The PDK used here is ASAP7 with modified .lib files: the timing, capacitance and power values were changed, while the .lef, .gds and wire RC files are unchanged. All results below are for the modified .lib, and differ from what the original PDK gives.

## src/rtl/fifo_write_arbiter.sv

```systemverilog
// Round-robin arbiter sharing one async-FIFO write port among NUM_REQ requesters.
// Define FIFO_WR_ARB_STATS_EN to add saturating per-requester grant counters (grant_count).
module fifo_write_arbiter #(
    parameter int NUM_REQ    = 4,
    parameter int DATA_WIDTH = 32,
    parameter int MAX_BURST  = 4,
    parameter int CNT_WIDTH  = 16
) (
    input  logic                          clk_tx,
    input  logic                          rst_tx,
    input  logic [NUM_REQ-1:0]            req_valid,
    input  logic [NUM_REQ*DATA_WIDTH-1:0] req_data,
    output logic [NUM_REQ-1:0]            req_ready,
    input  logic                          fifo_full,
    output logic                          fifo_push,
    output logic [DATA_WIDTH-1:0]         fifo_wdata,
    output logic [$clog2(NUM_REQ)-1:0]    grant_id,
    output logic                          busy
`ifdef FIFO_WR_ARB_STATS_EN
    ,
    output logic [NUM_REQ*CNT_WIDTH-1:0]  grant_count
`endif
);

    localparam int IW = $clog2(NUM_REQ);
    localparam int BW = $clog2(MAX_BURST + 1);
    localparam logic [BW-1:0] LAST_BEAT = BW'(MAX_BURST - 1);
    localparam logic [IW-1:0] LAST_REQ  = IW'(NUM_REQ - 1);

    typedef enum logic {IDLE, BURST} state_e;

    state_e          state_q, state_d;
    logic [IW-1:0]   rr_ptr_q, rr_ptr_d;
    logic [IW-1:0]   owner_q, owner_d;
    logic [BW-1:0]   beat_cnt_q, beat_cnt_d;
    logic [IW-1:0]   pick, next_ptr;
    logic [IW:0]     scan;
    logic            any_valid, grant_start, owner_valid;
    logic [DATA_WIDTH-1:0] owner_data;

    assign owner_valid = req_valid[owner_q];
    assign owner_data  = req_data[owner_q*DATA_WIDTH +: DATA_WIDTH];
    assign next_ptr    = (owner_q == LAST_REQ) ? '0 : owner_q + 1'b1;
    assign busy        = (state_q == BURST);
    assign grant_id    = owner_q;

    // Scan rr_ptr, rr_ptr+1, ... with an extra bit so the wrap works for any NUM_REQ.
    always_comb begin
        pick      = '0;
        any_valid = 1'b0;
        scan      = '0;
        for (int k = 0; k < NUM_REQ; k++) begin
            scan = {1'b0, rr_ptr_q} + (IW+1)'(k);
            if (scan >= (IW+1)'(NUM_REQ)) scan = scan - (IW+1)'(NUM_REQ);
            if (!any_valid && req_valid[scan[IW-1:0]]) begin
                any_valid = 1'b1;
                pick      = scan[IW-1:0];
            end
        end
    end

    always_comb begin
        state_d     = state_q;
        rr_ptr_d    = rr_ptr_q;
        owner_d     = owner_q;
        beat_cnt_d  = beat_cnt_q;
        grant_start = 1'b0;
        req_ready   = '0;
        fifo_push   = 1'b0;
        fifo_wdata  = '0;
        case (state_q)
            IDLE: begin
                if (any_valid) begin
                    owner_d     = pick;
                    beat_cnt_d  = '0;
                    state_d     = BURST;
                    grant_start = 1'b1;
                end
            end
            BURST: begin
                req_ready[owner_q] = ~fifo_full;
                if (!owner_valid) begin
                    state_d  = IDLE;
                    rr_ptr_d = next_ptr;
                end else if (!fifo_full) begin
                    // A full FIFO simply stalls here; the grant is held without a timeout.
                    fifo_push  = 1'b1;
                    fifo_wdata = owner_data;
                    beat_cnt_d = beat_cnt_q + 1'b1;
                    if (beat_cnt_q == LAST_BEAT) begin
                        state_d  = IDLE;
                        rr_ptr_d = next_ptr;
                    end
                end
            end
            default: state_d = IDLE;
        endcase
    end

    always_ff @(posedge clk_tx or posedge rst_tx) begin
        if (rst_tx) begin
            state_q    <= IDLE;
            rr_ptr_q   <= '0;
            owner_q    <= '0;
            beat_cnt_q <= '0;
        end else begin
            state_q    <= state_d;
            rr_ptr_q   <= rr_ptr_d;
            owner_q    <= owner_d;
            beat_cnt_q <= beat_cnt_d;
        end
    end

`ifdef FIFO_WR_ARB_STATS_EN
    logic [NUM_REQ-1:0][CNT_WIDTH-1:0] cnt_q;

    assign grant_count = cnt_q;

    always_ff @(posedge clk_tx or posedge rst_tx) begin
        if (rst_tx) begin
            cnt_q <= '0;
        end else begin
            for (int i = 0; i < NUM_REQ; i++) begin
                if (grant_start && pick == IW'(i) && cnt_q[i] != '1)
                    cnt_q[i] <= cnt_q[i] + 1'b1;
            end
        end
    end
`endif

endmodule
```

## config.mk

```make
export PLATFORM = asap7
export DESIGN_NAME = fifo_write_arbiter
export DESIGN_NICKNAME = d
export VERILOG_FILES = /design/src/rtl/fifo_write_arbiter.sv
export SDC_FILE = /design/constraint.sdc
export NUM_CORES = 1
export LEC_CHECK = 0
export ABC_AREA = 1
export BUFFER_PORTS_ARGS = -buffer_cell BUFx2_ASAP7_75t_R
export CORE_ASPECT_RATIO = 0.75
export CORE_MARGIN = 1
export CORE_UTILIZATION = 40
export CORNER = TC
export CTS_BUF_LIST = BUFx4_ASAP7_75t_R BUFx8_ASAP7_75t_R
export DETAILED_ROUTE_END_ITERATION = 10
export GPL_ROUTABILITY_DRIVEN = 0
export PLACE_DENSITY = 0.92
export SLEW_MARGIN = 20
export SYNTH_ARGS = -nofsm -noshare
export SYNTH_HDL_FRONTEND = slang
export SYNTH_SLANG_ARGS = --single-unit
export TC_NLDM_LIB_FILES = /design/modified/asap7sc7p5t_AO_RVT_TT_nldm_211120.lib /design/modified/asap7sc7p5t_INVBUF_RVT_TT_nldm_220122.lib /design/modified/asap7sc7p5t_OA_RVT_TT_nldm_211120.lib /design/modified/asap7sc7p5t_SIMPLE_RVT_TT_nldm_211120.lib /design/modified/asap7sc7p5t_SEQ_RVT_TT_nldm_220123.lib
```

## constraint.sdc

```tcl
# times in ps, capacitances in fF
create_clock -name clk_tx -period 470 [get_ports clk_tx]
set_input_delay 94 -clock clk_tx [delete_from_list [all_inputs] [get_ports clk_tx]]
set_output_delay 94 -clock clk_tx [all_outputs]
set_load 0.5 [all_outputs]
```

## asap7_excerpts/config.mk

```make
# Excerpt of asap7/config.mk
# A value set with ?= is a default, which the design's own settings replace.
export DONT_USE_CELLS          = *x1p*_ASAP7* *xp*_ASAP7*
export DONT_USE_CELLS          += SDF* ICG*
export PLACE_DENSITY ?= 0.60
export MIN_ROUTING_LAYER       ?= M2
export MIN_CLK_ROUTING_LAYER   ?= M4
export MAX_ROUTING_LAYER       ?= M7
```

## asap7_excerpts/tech.lef

```lef
# Excerpt of asap7/lef/asap7_tech_1x_201209.lef
LAYER M1
  TYPE ROUTING ;
  DIRECTION VERTICAL ;
  PITCH 0.036 ;
  WIDTH 0.018 ;
END M1
LAYER M2
  TYPE ROUTING ;
  DIRECTION HORIZONTAL ;
  WIDTH 0.018 ;
  PITCH 0.045 0.036 ;
END M2
LAYER M3
  TYPE ROUTING ;
  DIRECTION VERTICAL ;
  PITCH 0.036 ;
  WIDTH 0.018 ;
END M3
LAYER M4
  TYPE ROUTING ;
  DIRECTION HORIZONTAL ;
  PITCH 0.048 ;
  WIDTH 0.024 ;
END M4
LAYER M5
  TYPE ROUTING ;
  DIRECTION VERTICAL ;
  PITCH 0.048 ;
  WIDTH 0.024 ;
END M5
LAYER M6
  TYPE ROUTING ;
  DIRECTION HORIZONTAL ;
  PITCH 0.064 ;
  WIDTH 0.032 ;
END M6
LAYER M7
  TYPE ROUTING ;
  DIRECTION VERTICAL ;
  PITCH 0.064 ;
  WIDTH 0.032 ;
  TYPE ROUTING ;
  DIRECTION VERTICAL ;
END M7
# Excerpt of asap7/lef/asap7sc7p5t_28_R_1x_220121a.lef
SITE asap7sc7p5t
  CLASS CORE ;
  SIZE 0.054 BY 0.270 ;
END asap7sc7p5t
```

## asap7_excerpts/setRC.tcl

```tcl
# Excerpt of asap7/setRC.tcl
# kohm/um and fF/um, for estimates until the routed wires are extracted.
set_layer_rc -layer M2 -resistance 4.62311E-02 -capacitance 1.84542E-01
set_layer_rc -layer M3 -resistance 3.63251E-02 -capacitance 1.53955E-01
set_layer_rc -layer M4 -resistance 2.03083E-02 -capacitance 1.89434E-01
set_layer_rc -layer M5 -resistance 1.93005E-02 -capacitance 1.71593E-01
set_layer_rc -layer M6 -resistance 1.18619E-02 -capacitance 1.76146E-01
set_layer_rc -layer M7 -resistance 1.25311E-02 -capacitance 1.47030E-01
set_wire_rc -signal -resistance 3.23151E-02 -capacitance 1.73323E-01
set_wire_rc -clock -resistance 5.13971E-02 -capacitance 1.44549E-01
```

## asap7_excerpts/modified/cells.lib

```liberty
/* Modified .lib (not the original ASAP7 values) */
/* Excerpt of the modified library that the flow read. Cells: for some kinds of gate, the type with
   the most instances after synthesis of the first run. It also covers part of the worst setup path
   after synthesis of the first run. Delay tables are given for some arcs of that path, cut to the
   rows and columns near its slews and loads. Where several tables fit an arc's edges, the slowest
   sets its delay; tables that set no delay on this path are left out. The other tables are samples,
   cut to their first index points. All files have the units and conditions of the first. Other
   cells, attributes and tables are omitted. */
/* /design/modified/asap7sc7p5t_AO_RVT_TT_nldm_211120.lib (modified) */
library (asap7sc7p5t_AO_RVT_TT_nldm_211120) {
  delay_model : table_lookup;
  capacitive_load_unit (1,ff);
  leakage_power_unit : "1pW";
  time_unit : "1ps";
  voltage_unit : "1V";
  nom_voltage : 0.7;
  lu_table_template (delay_template_7x7_x1) {
    variable_1 : input_net_transition;
    variable_2 : total_output_net_capacitance;
  }
  power_lut_template (power_template_7x7_x1) {
    variable_1 : input_transition_time;
    variable_2 : total_output_net_capacitance;
  }
  cell (AO22x1_ASAP7_75t_R) {
    area : 0.13122;
    leakage_power () {
      value : 61.418;
    }
    pin (Y) {
      direction : output;
      function : "(A1 * A2) + (B1 * B2)";
      internal_power () {
        related_pin : "B2";
        when : "(!A1 * !A2 * B1)";
        rise_power (power_template_7x7_x1) {
          index_1 ("5, 10");
          index_2 ("0.72, 1.44");
          values ( \
            "0.0881866, 0.0918009", \
            "0.085782, 0.0890273" \
          );
        }
      }
    }
    pin (A1) {
      direction : input;
      capacitance : 0.380752;
    }
    pin (A2) {
      direction : input;
      capacitance : 0.416748;
    }
    pin (B1) {
      direction : input;
      capacitance : 0.404871;
    }
    pin (B2) {
      direction : input;
      capacitance : 0.431911;
    }
  }
  cell (AO22x2_ASAP7_75t_R) {
    area : 0.1458;
    pin (Y) {
      direction : output;
      function : "(A1 * A2) + (B1 * B2)";
      timing () {
        related_pin : "A2";
        timing_sense : positive_unate;
        timing_type : combinational;
        when : "(A1 * !B1 * B2)";
        cell_fall (delay_template_7x7_x1) {
          index_1 ("20, 40, 80, 160");
          index_2 ("1.44, 2.88, 5.76");
          values ( \
            "45.3103, 50.6365, 59.4299", \
            "52.6683, 57.9711, 66.7848", \
            "63.8605, 69.5108, 78.6343", \
            "79.7538, 85.8621, 95.4983" \
          );
        }
      }
    }
    pin (A1) {
      direction : input;
      capacitance : 0.520398;
    }
    pin (A2) {
      direction : input;
      capacitance : 0.569852;
    }
    pin (B1) {
      direction : input;
      capacitance : 0.557031;
    }
    pin (B2) {
      direction : input;
      capacitance : 0.596589;
    }
  }
}
/* /design/modified/asap7sc7p5t_INVBUF_RVT_TT_nldm_220122.lib (modified) */
library (asap7sc7p5t_INVBUF_RVT_TT_nldm_211120) {
  lu_table_template (delay_template_7x7_x1) {
    variable_1 : input_net_transition;
    variable_2 : total_output_net_capacitance;
  }
  cell (BUFx2_ASAP7_75t_R) {
    area : 0.0729;
    leakage_power () {
      value : 144.612;
    }
    pin (Y) {
      direction : output;
      function : "A";
    }
    pin (A) {
      direction : input;
      capacitance : 0.566336;
    }
  }
  cell (BUFx6f_ASAP7_75t_R) {
    area : 0.1458;
    pin (Y) {
      direction : output;
      function : "A";
      timing () {
        related_pin : "A";
        timing_sense : positive_unate;
        timing_type : combinational;
        cell_fall (delay_template_7x7_x1) {
          index_1 ("20, 40, 80");
          index_2 ("2.88, 5.76");
          values ( \
            "29.552, 32.6357", \
            "37.9104, 41.1472", \
            "49.4541, 52.9775" \
          );
        }
      }
    }
    pin (A) {
      direction : input;
      capacitance : 1.27504;
    }
  }
  cell (INVx1_ASAP7_75t_R) {
    area : 0.04374;
    leakage_power () {
      value : 42.9734;
    }
    pin (Y) {
      direction : output;
      function : "!A";
    }
    pin (A) {
      direction : input;
      capacitance : 0.51454;
    }
  }
  cell (INVx4_ASAP7_75t_R) {
    area : 0.08748;
    pin (Y) {
      direction : output;
      function : "!A";
      timing () {
        related_pin : "A";
        timing_sense : negative_unate;
        timing_type : combinational;
        cell_fall (delay_template_7x7_x1) {
          index_1 ("40, 80, 160");
          index_2 ("2.88, 5.76");
          values ( \
            "15.2251, 20.886", \
            "19.82, 27.6554", \
            "25.5851, 36.3083" \
          );
        }
      }
    }
    pin (A) {
      direction : input;
      capacitance : 1.93925;
    }
  }
}
/* /design/modified/asap7sc7p5t_OA_RVT_TT_nldm_211120.lib (modified) */
library (asap7sc7p5t_OA_RVT_TT_nldm_211120) {
  lu_table_template (delay_template_7x7_x1) {
    variable_1 : input_net_transition;
    variable_2 : total_output_net_capacitance;
  }
  power_lut_template (power_template_7x7_x1) {
    variable_1 : input_transition_time;
    variable_2 : total_output_net_capacitance;
  }
  cell (OA21x2_ASAP7_75t_R) {
    area : 0.10206;
    leakage_power () {
      value : 184.935;
    }
    pin (Y) {
      direction : output;
      function : "(A1 * B) + (A2 * B)";
      timing () {
        related_pin : "B";
        timing_sense : positive_unate;
        timing_type : combinational;
        when : "(A1 * !A2)";
        cell_fall (delay_template_7x7_x1) {
          index_1 ("10, 20, 40");
          index_2 ("1.44, 2.88");
          values ( \
            "21.3295, 24.7323", \
            "25.4306, 28.8333", \
            "32.3697, 35.9019" \
          );
        }
      }
      internal_power () {
        related_pin : "B";
        when : "(!A1 * A2)";
        rise_power (power_template_7x7_x1) {
          index_1 ("5, 10, 20");
          index_2 ("1.44, 2.88");
          values ( \
            "0.161334, 0.16913", \
            "0.157895, 0.165456", \
            "0.154008, 0.157508" \
          );
        }
      }
    }
    pin (A1) {
      direction : input;
      capacitance : 0.538043;
    }
    pin (A2) {
      direction : input;
      capacitance : 0.567344;
    }
    pin (B) {
      direction : input;
      capacitance : 0.555474;
    }
  }
  cell (OAI21x1_ASAP7_75t_R) {
    area : 0.11664;
    pin (Y) {
      direction : output;
      function : "(!A1 * !A2) + (!B)";
      timing () {
        related_pin : "A1";
        timing_sense : negative_unate;
        timing_type : combinational;
        cell_rise (delay_template_7x7_x1) {
          index_1 ("20, 40");
          index_2 ("1.44, 2.88, 5.76");
          values ( \
            "20.5462, 27.0571, 39.7534", \
            "26.778, 34.5329, 47.5408" \
          );
        }
      }
    }
    pin (A1) {
      direction : input;
      capacitance : 1.07903;
    }
    pin (A2) {
      direction : input;
      capacitance : 0.923922;
    }
    pin (B) {
      direction : input;
      capacitance : 1.21317;
    }
  }
}
/* /design/modified/asap7sc7p5t_SIMPLE_RVT_TT_nldm_211120.lib (modified) */
library (asap7sc7p5t_SIMPLE_RVT_TT_nldm_211120) {
  lu_table_template (delay_template_7x7_x1) {
    variable_1 : input_net_transition;
    variable_2 : total_output_net_capacitance;
  }
  cell (AND3x1_ASAP7_75t_R) {
    area : 0.08748;
    leakage_power () {
      value : 108.821;
    }
    pin (Y) {
      direction : output;
      function : "(A * B * C)";
      timing () {
        related_pin : "A";
        timing_sense : positive_unate;
        timing_type : combinational;
        cell_rise (delay_template_7x7_x1) {
          index_1 ("5, 10, 20");
          index_2 ("0.72, 1.44");
          values ( \
            "32.4167, 38.0147", \
            "34.3345, 40.0025", \
            "38.5763, 44.0814" \
          );
        }
      }
    }
    pin (A) {
      direction : input;
      capacitance : 0.524882;
    }
    pin (B) {
      direction : input;
      capacitance : 0.492183;
    }
    pin (C) {
      direction : input;
      capacitance : 0.491538;
    }
  }
  cell (NAND2x1_ASAP7_75t_R) {
    area : 0.08748;
    leakage_power () {
      value : 84.849;
    }
    pin (Y) {
      direction : output;
      function : "(!A) + (!B)";
      timing () {
        related_pin : "A";
        timing_sense : negative_unate;
        timing_type : combinational;
        cell_rise (delay_template_7x7_x1) {
          index_1 ("5, 10, 20");
          index_2 ("0.72, 1.44, 2.88");
          values ( \
            "16.6034, 21.3461, 30.5965", \
            "19.348, 24.2464, 33.4659", \
            "25.2011, 30.0072, 39.341" \
          );
        }
      }
    }
    pin (A) {
      direction : input;
      capacitance : 0.851557;
    }
    pin (B) {
      direction : input;
      capacitance : 0.851685;
    }
  }
  cell (NOR2x1_ASAP7_75t_R) {
    area : 0.08748;
    leakage_power () {
      value : 86.9866;
    }
    pin (Y) {
      direction : output;
      function : "(!A * !B)";
      timing () {
        related_pin : "A";
        timing_sense : negative_unate;
        timing_type : combinational;
        cell_fall (delay_template_7x7_x1) {
          index_1 ("40, 80");
          index_2 ("1.44, 2.88, 5.76, 11.52");
          values ( \
            "38.9221, 49.6751, 66.8787, 100.502", \
            "52.053, 66.9032, 89.9744, 126.179" \
          );
        }
      }
    }
    pin (A) {
      direction : input;
      capacitance : 0.730993;
    }
    pin (B) {
      direction : input;
      capacitance : 0.742541;
    }
  }
  cell (OR3x1_ASAP7_75t_R) {
    area : 0.08748;
    leakage_power () {
      value : 52.3568;
    }
    pin (Y) {
      direction : output;
      function : "(A) + (B) + (C)";
      timing () {
        related_pin : "A";
        timing_sense : positive_unate;
        timing_type : combinational;
        cell_rise (delay_template_7x7_x1) {
          index_1 ("5, 10, 20");
          index_2 ("0.72, 1.44");
          values ( \
            "16.897, 20.7835", \
            "19.0251, 22.9043", \
            "22.6764, 26.565" \
          );
        }
      }
    }
    pin (A) {
      direction : input;
      capacitance : 0.431802;
    }
    pin (B) {
      direction : input;
      capacitance : 0.403735;
    }
    pin (C) {
      direction : input;
      capacitance : 0.403944;
    }
  }
  cell (TIEHIx1_ASAP7_75t_R) {
    area : 0.04374;
    leakage_power () {
      value : 0.543636;
    }
    pin (H) {
      direction : output;
      function : "1";
    }
  }
  cell (XNOR2x2_ASAP7_75t_R) {
    area : 0.16038;
    leakage_power () {
      value : 201.056;
    }
    pin (Y) {
      direction : output;
      function : "(A * B) + (!A * !B)";
      timing () {
        related_pin : "A";
        timing_sense : positive_unate;
        timing_type : combinational;
        when : "B";
        cell_rise (delay_template_7x7_x1) {
          index_1 ("5, 10");
          index_2 ("1.44, 2.88");
          values ( \
            "36.1974, 42.3063", \
            "38.106, 44.214" \
          );
        }
      }
    }
    pin (A) {
      direction : input;
      capacitance : 1.07965;
    }
    pin (B) {
      direction : input;
      capacitance : 1.04379;
    }
  }
}
/* /design/modified/asap7sc7p5t_SEQ_RVT_TT_nldm_220123.lib (modified) */
library (asap7sc7p5t_SEQ_RVT_TT_nldm_220123) {
  lu_table_template (delay_template_7x7) {
    variable_1 : input_net_transition;
    variable_2 : total_output_net_capacitance;
  }
  power_lut_template (passive_power_template_7x1) {
    variable_1 : input_transition_time;
  }
  cell (DFFASRHQNx1_ASAP7_75t_R) {
    area : 0.37908;
    leakage_power () {
      value : 164.476;
    }
    pin (QN) {
      direction : output;
      function : "IQN";
      timing () {
        related_pin : "CLK";
        timing_sense : non_unate;
        timing_type : rising_edge;
        cell_rise (delay_template_7x7) {
          index_1 ("5, 10, 20");
          index_2 ("2.88, 5.76");
          values ( \
            "68.2517, 83.0641", \
            "70.0669, 84.8803", \
            "73.5986, 88.4069" \
          );
        }
      }
    }
    pin (CLK) {
      direction : input;
      capacitance : 0.351803;
      internal_power () {
        when : "(!D * !RESETN * !SETN * !QN)";
        rise_power (passive_power_template_7x1) {
          index_1 ("5, 10, 20");
          values ( \
            "0.336438, 0.332776, 0.326627" \
          );
        }
      }
    }
    pin (D) {
      direction : input;
      capacitance : 0.426876;
    }
    pin (RESETN) {
      direction : input;
      capacitance : 0.56224;
    }
    pin (SETN) {
      direction : input;
      capacitance : 0.820382;
    }
    ff (IQN,IQNN) {
      clear : "!SETN";
      clocked_on : "CLK";
      next_state : "!D";
      preset : "!RESETN";
    }
  }
}
```

(results with the modified .lib)
==> Cells and area after synthesis of the first run, for the excerpt's cell types <==
{ "synth_cells_by_type": {"columns": ["lib_cell", "n", "area_um2"], "rows": [
  ["AO22x1", 47, 6.167],
  ["OA21x2", 32, 3.266],
  ["INVx1", 24, 1.050],
  ["NAND2x1", 20, 1.750],
  ["OAI21x1", 18, 2.100],
  ["BUFx2", 14, 1.021],
  ["NOR2x1", 12, 1.050],
  ["AND3x1", 10, 0.875],
  ["DFFASRHQNx1", 8, 3.033],
  ["BUFx6f", 4, 0.583],
  ["OR3x1", 3, 0.262],
  ["INVx4", 2, 0.175],
  ["XNOR2x2", 1, 0.160],
  ["AO22x2", 1, 0.146],
  ["TIEHIx1", 1, 0.044],
  ["types not in the excerpt (10)", 44, 4.359],
  ["total", 241, 26.040]
]} }

==> Cell delays on the worst setup path before layout of the first run <==
No wires, ideal clock.
{ "synth_path_start": {"path_type": "reg-to-output", "launch_clock_arrival_ps": 0.0} }
{ "synth_arcs": {"columns": ["lib_cell", "arc", "edges", "input_transition_ps", "fanout", "load_fF", "cell_delay_ps", "out_arrival_ps"], "rows": [
  ["DFFASRHQNx1", "CLK to QN", "rise to rise", 0.0, 5, 5.47, 79.8, 79.8],
  ["NOR2x1", "A to Y", "rise to fall", 63.9, 7, 3.52, 64.6, 144.3],
  ["AO22x2", "A2 to Y", "fall to fall", 71.0, 2, 2.23, 64.4, 208.7],
  ["OAI21x1", "A1 to Y", "fall to rise", 23.5, 5, 4.40, 35.1, 243.8],
  ["INVx4", "A to Y", "rise to fall", 53.5, 6, 5.47, 22.5, 266.4],
  ["BUFx6f", "A to Y", "fall to fall", 25.2, 10, 5.48, 34.6, 300.9],
  ["OA21x2", "B to Y", "fall to fall", 15.7, 1, 0.50, 21.5, 322.4]
]} }
{ "synth_path_end": {"arrival_time_ps": 322.4, "t_required_ps": 376.0, "path_slack_ps": 53.6} }

(results with the modified .lib)
==> impl_metrics.py, run 1 <==
metrics = {
    "layout": {
        "diodes": 0,
        "drive_above_1_share_pct": 59.4,
        "fin_area_sq_um": 43.0,
        "multi_input_area_sq_um": 20.2,
        "utilization_pct": 68.5,
        "finalNonFillerCells": 486,
        "layout.nets": 573,
        "seqCellArea_sq_um": 3.03,
        "area_growth_pct": 64.9,
        "fillCellCount": 357,
    },
    "power_and_ir_drop": {
        "vdd_drop_max_mv": 3.25,
        "powerDensity_mw_per_mm2": 10400,
        "p_leak_nw": 38.3,
    },
    "sta": {
        "min_period_ps": 505,
        "worst_slack_ps": -34.6,
        "finalCritPeriodShare_pct": 107,
        "setup_viol": 33,
        "rsz0062_at_grt": "yes",
        "hold_viol_final": 0,
        "tightest_slew_ps": 99.6,
        "slew-limit-headroom_pct": 68.9,
        "fmax_mhz": 1980,
        "skew_ps": 1.37,
        "drv_slew": 0,
    },
    "route": {
        "ant_nets": 0,
        "viasPerCell": 6.86,
        "drt_wl_total_microns": 1090,
        "routedWlPerCell_microns": 2.24,
        "first_iter_violations": 45,
        "drtPass1Iterations": 2,
        "vias": 3335,
        "drc": 0,
    },
    "cts": {
        "clock_latency_ps": 66,
        "cts-hold-fix-buffers": 0,
        "clkTransAtPathRegs_ps": 18,
        "htreeDepth": 1,
        "numCtsBuffers": 3,
        "cts_max_path_buffers": 2,
        "cts_tree": "done",
        "root_buffer": "BUFx4",
        "cts.sinks": 8,
    },
    "logic_synthesis": {
        "yosys.area.top_type": "AO22x1",
        "ys.flop_type": "DFFASRHQNx1",
        "synth_most_common_cell": "AO22x1",
        "synth_area_sq_um": 26.0,
        "async_flop_share_pct": 100,
        "yosys.cell_types.count": 25,
        "netlist_top_cells_count": "AO22x1 (47), OA21x2 (32), AO21x1 (25), INVx1 (24), NAND2x1 (20)",
        "synth_seq_area_share_pct": 11.6,
        "ys_top_cells_by_area": "AO22x1 (24%), OA21x2 (13%), DFFASRHQNx1 (12%)",
        "synth-simple-area-share_pct": 20.9,
        "synth_compound_area_share_pct": 54.8,
        "synthCells": 241,
        "yosysTopAreaCellShare_pct": 23.7,
        "ys_warn_count": 1,
        "synth_seq_cells": 8,
        "synthAdderAreaFrac_pct": 0,
        "synth_xor_area_share_pct": 1.23,
        "syn-mean-instance-area_sq_um": 0.108,
        "synth_comb_area_leader": "compound AO/OA/AOI/OAI gates",
    },
    "die": {
        "io_pins": 175,
        "die-area_sq_um": 102,
        "start_util_pct": 41.5,
        "core_sq_um": 62.7,
        "fp.dieH_microns": 8.99,
        "rows": 25,
        "fp.dieW_microns": 11.3,
    },
    "setup_path": {
        "critPathLaunchType": "flop",
        "crit_type": "flop to primary output",
        "crit_required_ps": 376,
        "cp-end-kind": "primary output",
        "crit_fanout": 8,
        "cp.arrival_ps": 411,
    },
    "global_route": {
        "grt.total_usage_pct": 11.7,
        "grt_max_degree": 35,
        "grt_pass1_vias": 3156,
        "overflow": 0,
        "grt_pass1_wl_microns": 1510,
    },
    "place": {
        "post-dp-hpwl_microns": 836,
        "port_buffers": 174,
        "placed_cells": 464,
        "placedInstanceArea_sq_um": 39.8,
    },
    "run_status": {
        "status": "finished, violations left",
        "violations": "negative setup slack",
    },
    "flow_run": {
        "cap_violations": 0,
    },
    "hold_path": {
        "hold_path_class": "input port to asynchronous set/reset pin",
    },
}
## kinds of logic (layout without fill, tap and decap cells)
family,Yosys count,after routing
AO/OA/AOI/OAI,126,126
XOR/XNOR,2,2
buffers and inverters,45,233
flip-flops,8,8
other,1,8
AND/OR/NAND/NOR,59,59
## through the flow
stage	hold WS (ps)	TNS (ps)	power, mW	setup WS [ps]
floorplan	61.1	0	0.314	53.6
global placement	64.0	0	0.376	30.1
detailed placement	67.4	0	0.383	21.6
CTS	47.0	-1001	0.412	-32.2
global route	49.1	-1304	0.468	-44.3
finish	48.0	-989	0.448	-34.6
## worst paths after layout
kind                          startpoint             end  slack [ps]  cells after the start
setup / recovery             grant_id[1]  fifo_wdata[23]         -35                      8
hold / removal                    rst_tx            busy          48                      2
setup reg to reg             rr_ptr_q[0]     grant_id[1]          79                      8
hold reg to reg            beat_cnt_q[2]   beat_cnt_q[2]          67                      1
max in group asynchronous         rst_tx   beat_cnt_q[0]         404                      2
min in group clk_tx        beat_cnt_q[2]   beat_cnt_q[2]          67                      1
## sequential cells by signal, indices dropped and copies added (netlist names)
name and count:
grant_id 2, busy 1, rr_ptr_q 2, beat_cnt_q 3
## layout make-up
class | instances | area share (%)
tie cells | 8 | 0.815
clock buffers | 3 | 0.713
multi-input cells | 187 | 47.0
repair inverters | 4 | 0.916
flip-flops and latches | 8 | 7.06
inverters | 27 | 3.12
repair buffers | 199 | 37.0
well taps | 50 | 3.39
## report_power, final
group          switching, mW  total, mW  internal, mW
sequential            0.0183     0.0584        0.0400
combinational          0.185      0.373         0.188
clock                0.00665     0.0169        0.0102
## cell usage in the layout (no fill, tap or decap), types with 8 or more instances in the layout
cell | netlist | layout
BUFx2 | 14 | 141
DFFASRHQNx1 | 8 | 8
NOR2x1 | 12 | 12
TIEHIx1 | 1 | 8
BUFx3 | 0 | 48
AO22x1 | 47 | 45
OA21x2 | 32 | 32
NAND2x1 | 20 | 18
AO21x1 | 25 | 25
INVx1 | 24 | 24
AND2x2 | 8 | 8
OAI21x1 | 18 | 18
AND3x1 | 10 | 10
## critical path, cell delays in order (launching register included)
cell and delay [ps]:
DFFASRHQNx1 94, INVx5 20, NOR2x2 27, AO22x2 60
OAI21x1 36, BUFx6f 42, INVx6 14, OA21x2 23
BUFx3 24
## timing repair
| action | in CTS | in global routing |
|---|---|---|
| pin swaps | 3 | 5 |
| setup endpoints to repair | 33 | 34 |
| setup buffers | 3 | 9 |
| cloned | 1 | 6 |
| gates resized for setup | 37 | 23 |
## per-layer routing
metal	global-route usage [%]	routed length, microns	vias up
M1	-	-	1252
M2	23.0	308	1667
M3	23.5	469	316
M4	4.67	204	100
M5	5.65	107	0
M6	0	0	0
M7	0	0	-
Note: power is estimated with default switching activity, not from simulation.
==> run 2, diff against run 1 <==
--- a/config.mk
+++ b/config.mk
@@ -8,7 +8,7 @@
 export ABC_AREA = 1
 export BUFFER_PORTS_ARGS = -buffer_cell BUFx2_ASAP7_75t_R
 export CORE_ASPECT_RATIO = 0.75
-export CORE_MARGIN = 1
+export CORE_MARGIN = 2
 export CORE_UTILIZATION = 40
 export CORNER = TC
 export CTS_BUF_LIST = BUFx4_ASAP7_75t_R BUFx8_ASAP7_75t_R
(results with the modified .lib)
==> impl_metrics.py, run 2 (synthesis results as in run 1) <==
metrics = {
    "run_status": {
        "status": "finished, violations left",
        "violations": "negative setup slack",
    },
    "die": {
        "start_util_pct": 41.8,
        "rows": 25,
        "die-area_sq_um": 146,
        "io_pins": 175,
        "core_sq_um": 62.3,
        "fp.dieH_microns": 11.0,
        "fp.dieW_microns": 13.3,
    },
    "cts": {
        "cts-hold-fix-buffers": 0,
        "htreeDepth": 1,
        "cts.sinks": 8,
        "cts_max_path_buffers": 2,
        "numCtsBuffers": 3,
        "clkTransAtPathRegs_ps": 17,
        "cts_tree": "done",
        "clock_latency_ps": 65,
        "root_buffer": "BUFx4",
    },
    "global_route": {
        "grt_pass1_wl_microns": 1810,
        "grt.total_usage_pct": 9.76,
        "overflow": 0,
        "grt_max_degree": 35,
        "grt_pass1_vias": 3003,
    },
    "layout": {
        "diodes": 0,
        "multi_input_area_sq_um": 20.1,
        "drive_above_1_share_pct": 58.0,
        "layout.nets": 563,
        "area_growth_pct": 61.0,
        "seqCellArea_sq_um": 3.03,
        "largest_reg_flops": 3,
        "fillCellCount": 357,
        "fin_area_sq_um": 41.9,
        "final_cell_mix": "BUFx2 (141), AO22x1 (46), BUFx3 (42)",
        "regMostFlops": "beat_cnt_q",
        "final_common_cell": "BUFx2",
    },
    "place": {
        "pre_cts_ws_ps": 25.0,
        "placedInstanceArea_sq_um": 39.7,
        "port_buffers": 174,
        "post-dp-hpwl_microns": 1020,
    },
    "setup_path": {
        "critPathLaunchType": "flop",
        "cp_slowest_cell": "DFFASRHQNx1",
        "crit_buf_inv": 3,
        "crit_fanout": 8,
        "timing.critical_path.cells": "AND2x2 -> AO22x2 -> OAI21x1 -> BUFx6f -> INVx8 -> OA21x2 -> BUFx3",
        "crit_type": "flop to primary output",
        "crit_required_ps": 376,
        "slowest_delay_ps": 96,
        "cp-end-kind": "primary output",
        "critical_path.top_delay_family": "compound AO/OA/AOI/OAI gates",
        "cp.arrival_ps": 403,
    },
    "power_and_ir_drop": {
        "powerDensity_mw_per_mm2": 10200,
        "p_switching_uw": 207,
        "power.internal_uw": 222,
        "p_comb_share_pct": 83.0,
        "p_leak_nw": 36.7,
        "power_frac_clock_pct": 3.8,
        "vdd_drop_max_mv": 3.54,
        "p_seq_share_pct": 13.1,
        "netSwitchingFraction_pct": 48.2,
    },
    "route": {
        "wl_m2_microns": 385,
        "ant_nets": 0,
        "wl_m4_microns": 247,
        "drt_wl_total_microns": 1250,
        "routedWlPerCell_microns": 2.63,
        "drc": 0,
        "viasPerCell": 6.95,
        "first_iter_violations": 52,
        "vias": 3307,
        "dr_wl_m3_microns": 502,
        "drtPass1Iterations": 2,
    },
    "sta": {
        "skew_ps": 1.28,
        "drv_slew": 0,
        "setup_viol": 33,
        "finalCritPeriodShare_pct": 106,
        "slew-limit-headroom_pct": 71.5,
        "hold_viol_final": 0,
        "tightest_slew_ps": 91.3,
        "fmax_mhz": 2010,
        "holdWs_ps": 47.4,
        "worst_slack_ps": -27.3,
        "min_period_ps": 497,
        "rsz0062_at_grt": "yes",
    },
    "hold_path": {
        "hold_path_class": "input port to asynchronous set/reset pin",
    },
    "flow_run": {
        "cap_violations": 0,
    },
}
## run 2: worst reg2reg max path, stage by stage, from the launching register on
cell	delay [ps]
DFFASRHQNx1	97
INVx1	57
NOR2x1	50
OR2x2	45
OAI21x1	28
NOR3x1	47
OAI21x1	21
INVx1	15
OAI21x1	14
## run 2: path summary, 6_finish.rpt
kind / startpoint / endpoint / slack, ps / cells after the start
worst max-delay path: grant_id[1] / fifo_wdata[5] / -27 / 7
worst min-delay path: rst_tx / beat_cnt_q[1] / 47 / 2
worst max register to register: rr_ptr_q[0] / grant_id[1] / 77 / 8
worst min register to register: beat_cnt_q[2] / beat_cnt_q[2] / 64 / 1
max in group asynchronous: rst_tx / grant_id[0] / 405 / 2
min in group clk_tx: beat_cnt_q[2] / beat_cnt_q[2] / 64 / 1
## run 2: layout make-up
type                    count  share of cell area, %
repair inverters            4                   1.22
tie cells                   8                  0.835
flip-flops and latches      8                   7.23
inverters                  27                   3.23
multi-input cells         187                   48.0
well taps                  50                   3.48
clock buffers               3                  0.730
repair buffers            189                   35.3
## run 2: stage by stage
stage	setup TNS (ps)	total power, mW	cells	utilization, %
finish	-774	0.428	476	67.3
global route	-1157	0.447	476	67.3
CTS	-677	0.426	476	67.1
detailed placement	0	0.381	463	63.6
global placement	0	0.376	463	63.6
floorplan	0	0.314	248	-
## run 2: power by group through the flow
stage               Clock [mW]  Sequential, mW  Combinational, mW
global placement             0          0.0557              0.321
floorplan                    0          0.0506              0.264
global route            0.0171          0.0573              0.373
detailed placement           0          0.0560              0.325
finish                  0.0164          0.0563              0.356
CTS                     0.0164          0.0563              0.353
## run 2: timing repair
item                                    4_1_cts  5_1_grt
endpoints found under the setup margin       33       33
resized for setup                            57        3
cloned                                        4        0
pin swaps                                     6        1
setup buffers                                 6        0
## run 2: metal layers
layer / up-vias / GRT usage (%)
M1: 1232 / -
M2: 1640 / 19.3
M3: 338 / 17.7
M4: 91 / 5.73
M5: 4 / 5.31
M6: 2 / 0
M7: - / 0
==> run 3, diff against run 2 <==
==> constraint.sdc (replaced) <==
# times in ps, capacitances in fF
create_clock -name clk_tx -period 470 [get_ports clk_tx]
set_input_delay 94 -clock clk_tx [delete_from_list [all_inputs] [get_ports clk_tx]]
set_output_delay 94 -clock clk_tx [all_outputs]
set_load 1 [all_outputs]
(results with the modified .lib)
==> impl_metrics.py, run 3 (synthesis results as in run 1) <==
metrics = {
    "die": {
        "core_sq_um": 62.3,
        "start_util_pct": 41.8,
        "fp.dieH_microns": 11.0,
        "die-area_sq_um": 146,
        "io_pins": 175,
        "fp.dieW_microns": 13.3,
        "rows": 25,
    },
    "cts": {
        "cts_max_path_buffers": 2,
        "root_buffer": "BUFx4",
        "clkTransAtPathRegs_ps": 17,
        "cts.sinks": 8,
        "clock_latency_ps": 66,
        "cts_tree": "done",
        "cts-hold-fix-buffers": 0,
        "htreeDepth": 1,
        "numCtsBuffers": 3,
    },
    "layout": {
        "drive_above_1_share_pct": 57.8,
        "final_common_cell": "BUFx2",
        "regMostFlops": "beat_cnt_q",
        "diodes": 0,
        "final_cell_mix": "BUFx2 (154), AO22x1 (46), OA21x2 (32)",
        "seqCellArea_sq_um": 3.03,
        "finalNonFillerCells": 477,
        "layout.nets": 564,
        "utilization_pct": 66.9,
        "largest_reg_flops": 3,
        "fillCellCount": 344,
        "multi_input_area_sq_um": 20.0,
        "area_growth_pct": 60.1,
    },
    "setup_path": {
        "crit_type": "flop to primary output",
        "crit_fanout": 6,
        "critPathLaunchType": "flop",
        "cp.arrival_ps": 417,
        "slowest_delay_ps": 93,
        "cp-end-kind": "primary output",
        "timing.critical_path.cells": "INVx5 -> NOR2x2 -> AO22x2 -> OAI21x1 -> BUFx6f -> INVx5 -> OA21x2 -> BUFx6f",
        "cp_slowest_cell": "DFFASRHQNx1",
        "crit_required_ps": 376,
    },
    "global_route": {
        "grt_pass1_wl_microns": 1820,
        "grt_pass1_vias": 3101,
        "overflow": 0,
        "grt_max_degree": 35,
        "grt.total_usage_pct": 9.79,
    },
    "route": {
        "drt_wl_total_microns": 1240,
        "vias": 3384,
        "drc": 0,
        "first_iter_violations": 52,
        "viasPerCell": 7.09,
        "routedWlPerCell_microns": 2.61,
        "drtPass1Iterations": 3,
        "ant_nets": 0,
    },
    "sta": {
        "skew_ps": 1.50,
        "hold_viol_final": 0,
        "tightest_slew_ps": 97.5,
        "min_period_ps": 511,
        "fmax_mhz": 1960,
        "worst_slack_ps": -40.5,
        "setup_viol": 33,
        "rsz0062_at_grt": "yes",
        "finalCritPeriodShare_pct": 109,
        "slew-limit-headroom_pct": 69.5,
        "drv_slew": 0,
    },
    "run_status": {
        "violations": "negative setup slack",
        "status": "finished, violations left",
    },
    "power_and_ir_drop": {
        "p_leak_nw": 36.0,
        "vdd_drop_max_mv": 3.69,
        "powerDensity_mw_per_mm2": 10300,
    },
    "hold_path": {
        "hold_path_class": "input port to asynchronous set/reset pin",
    },
    "place": {
        "placed_cells": 462,
        "post-dp-hpwl_microns": 1040,
        "port_buffers": 174,
        "pre_cts_ws_ps": 8.50,
    },
    "flow_run": {
        "cap_violations": 0,
    },
}
run 3: per-stage QoR:
step | power (mW) | TNS, ps | instance area, sq um | hold WS (ps)
3_3_place_gp | 0.381 | 0 | 39.6 | 63.8
5_1_grt | 0.448 | -1457 | 41.7 | 47.8
4_1_cts | 0.423 | -1047 | 41.3 | 46.1
3_5_place_dp | 0.387 | 0 | 39.6 | 63.7
2_1_floorplan | 0.319 | 0 | 26.3 | 61.1
6_report | 0.429 | -1122 | 41.7 | 46.1
run 3: layout make-up:
cell class	count	area share (%)
repair inverters	3	0.490
repair buffers	191	35.9
well taps	50	3.50
inverters	27	3.22
flip-flops and latches	8	7.27
multi-input cells	187	48.1
clock buffers	3	0.734
tie cells	8	0.839
run 3: worst max-delay path: cells and delay by family (launching register included):
kind            cells  cell delay (ps)
compound gates      3              125
buf+inv             4               98
flops               1               93
simple gates        1               32
run 3: per-layer routing:
layer,GRT usage (%),routed length (microns),up-vias
M1,-,-,1234
M7,0,0,-
M3,18.3,511,348
M6,0,0,0
M5,5.34,119,0
M2,19.4,390,1711
M4,4.98,222,91
run 3: path summary, 6_finish.rpt:
kind	startpoint	end	slack (ps)	cells past startpoint
hold reg to reg	beat_cnt_q[2]	beat_cnt_q[2]	64	1
hold / removal	rst_tx	busy	46	2
setup / recovery	grant_id[1]	fifo_wdata[11]	-41	8
min in group clk_tx	beat_cnt_q[2]	beat_cnt_q[2]	64	1
setup reg to reg	grant_id[1]	beat_cnt_q[0]	76	8
max in group asynchronous	rst_tx	rr_ptr_q[1]	406	2
run 3: what timing repair did:
item,4_1_cts,5_1_grt
setup buffers,7,2
gates resized for setup,28,3
endpoints found under the setup margin,33,34
gates cloned,3,0
pin swaps,3,0
run 3: power by group:
part | internal (mW) | switching, mW | total [mW]
clock network | 0.0102 | 0.00658 | 0.0168
registers | 0.0400 | 0.0159 | 0.0559
logic | 0.171 | 0.185 | 0.356
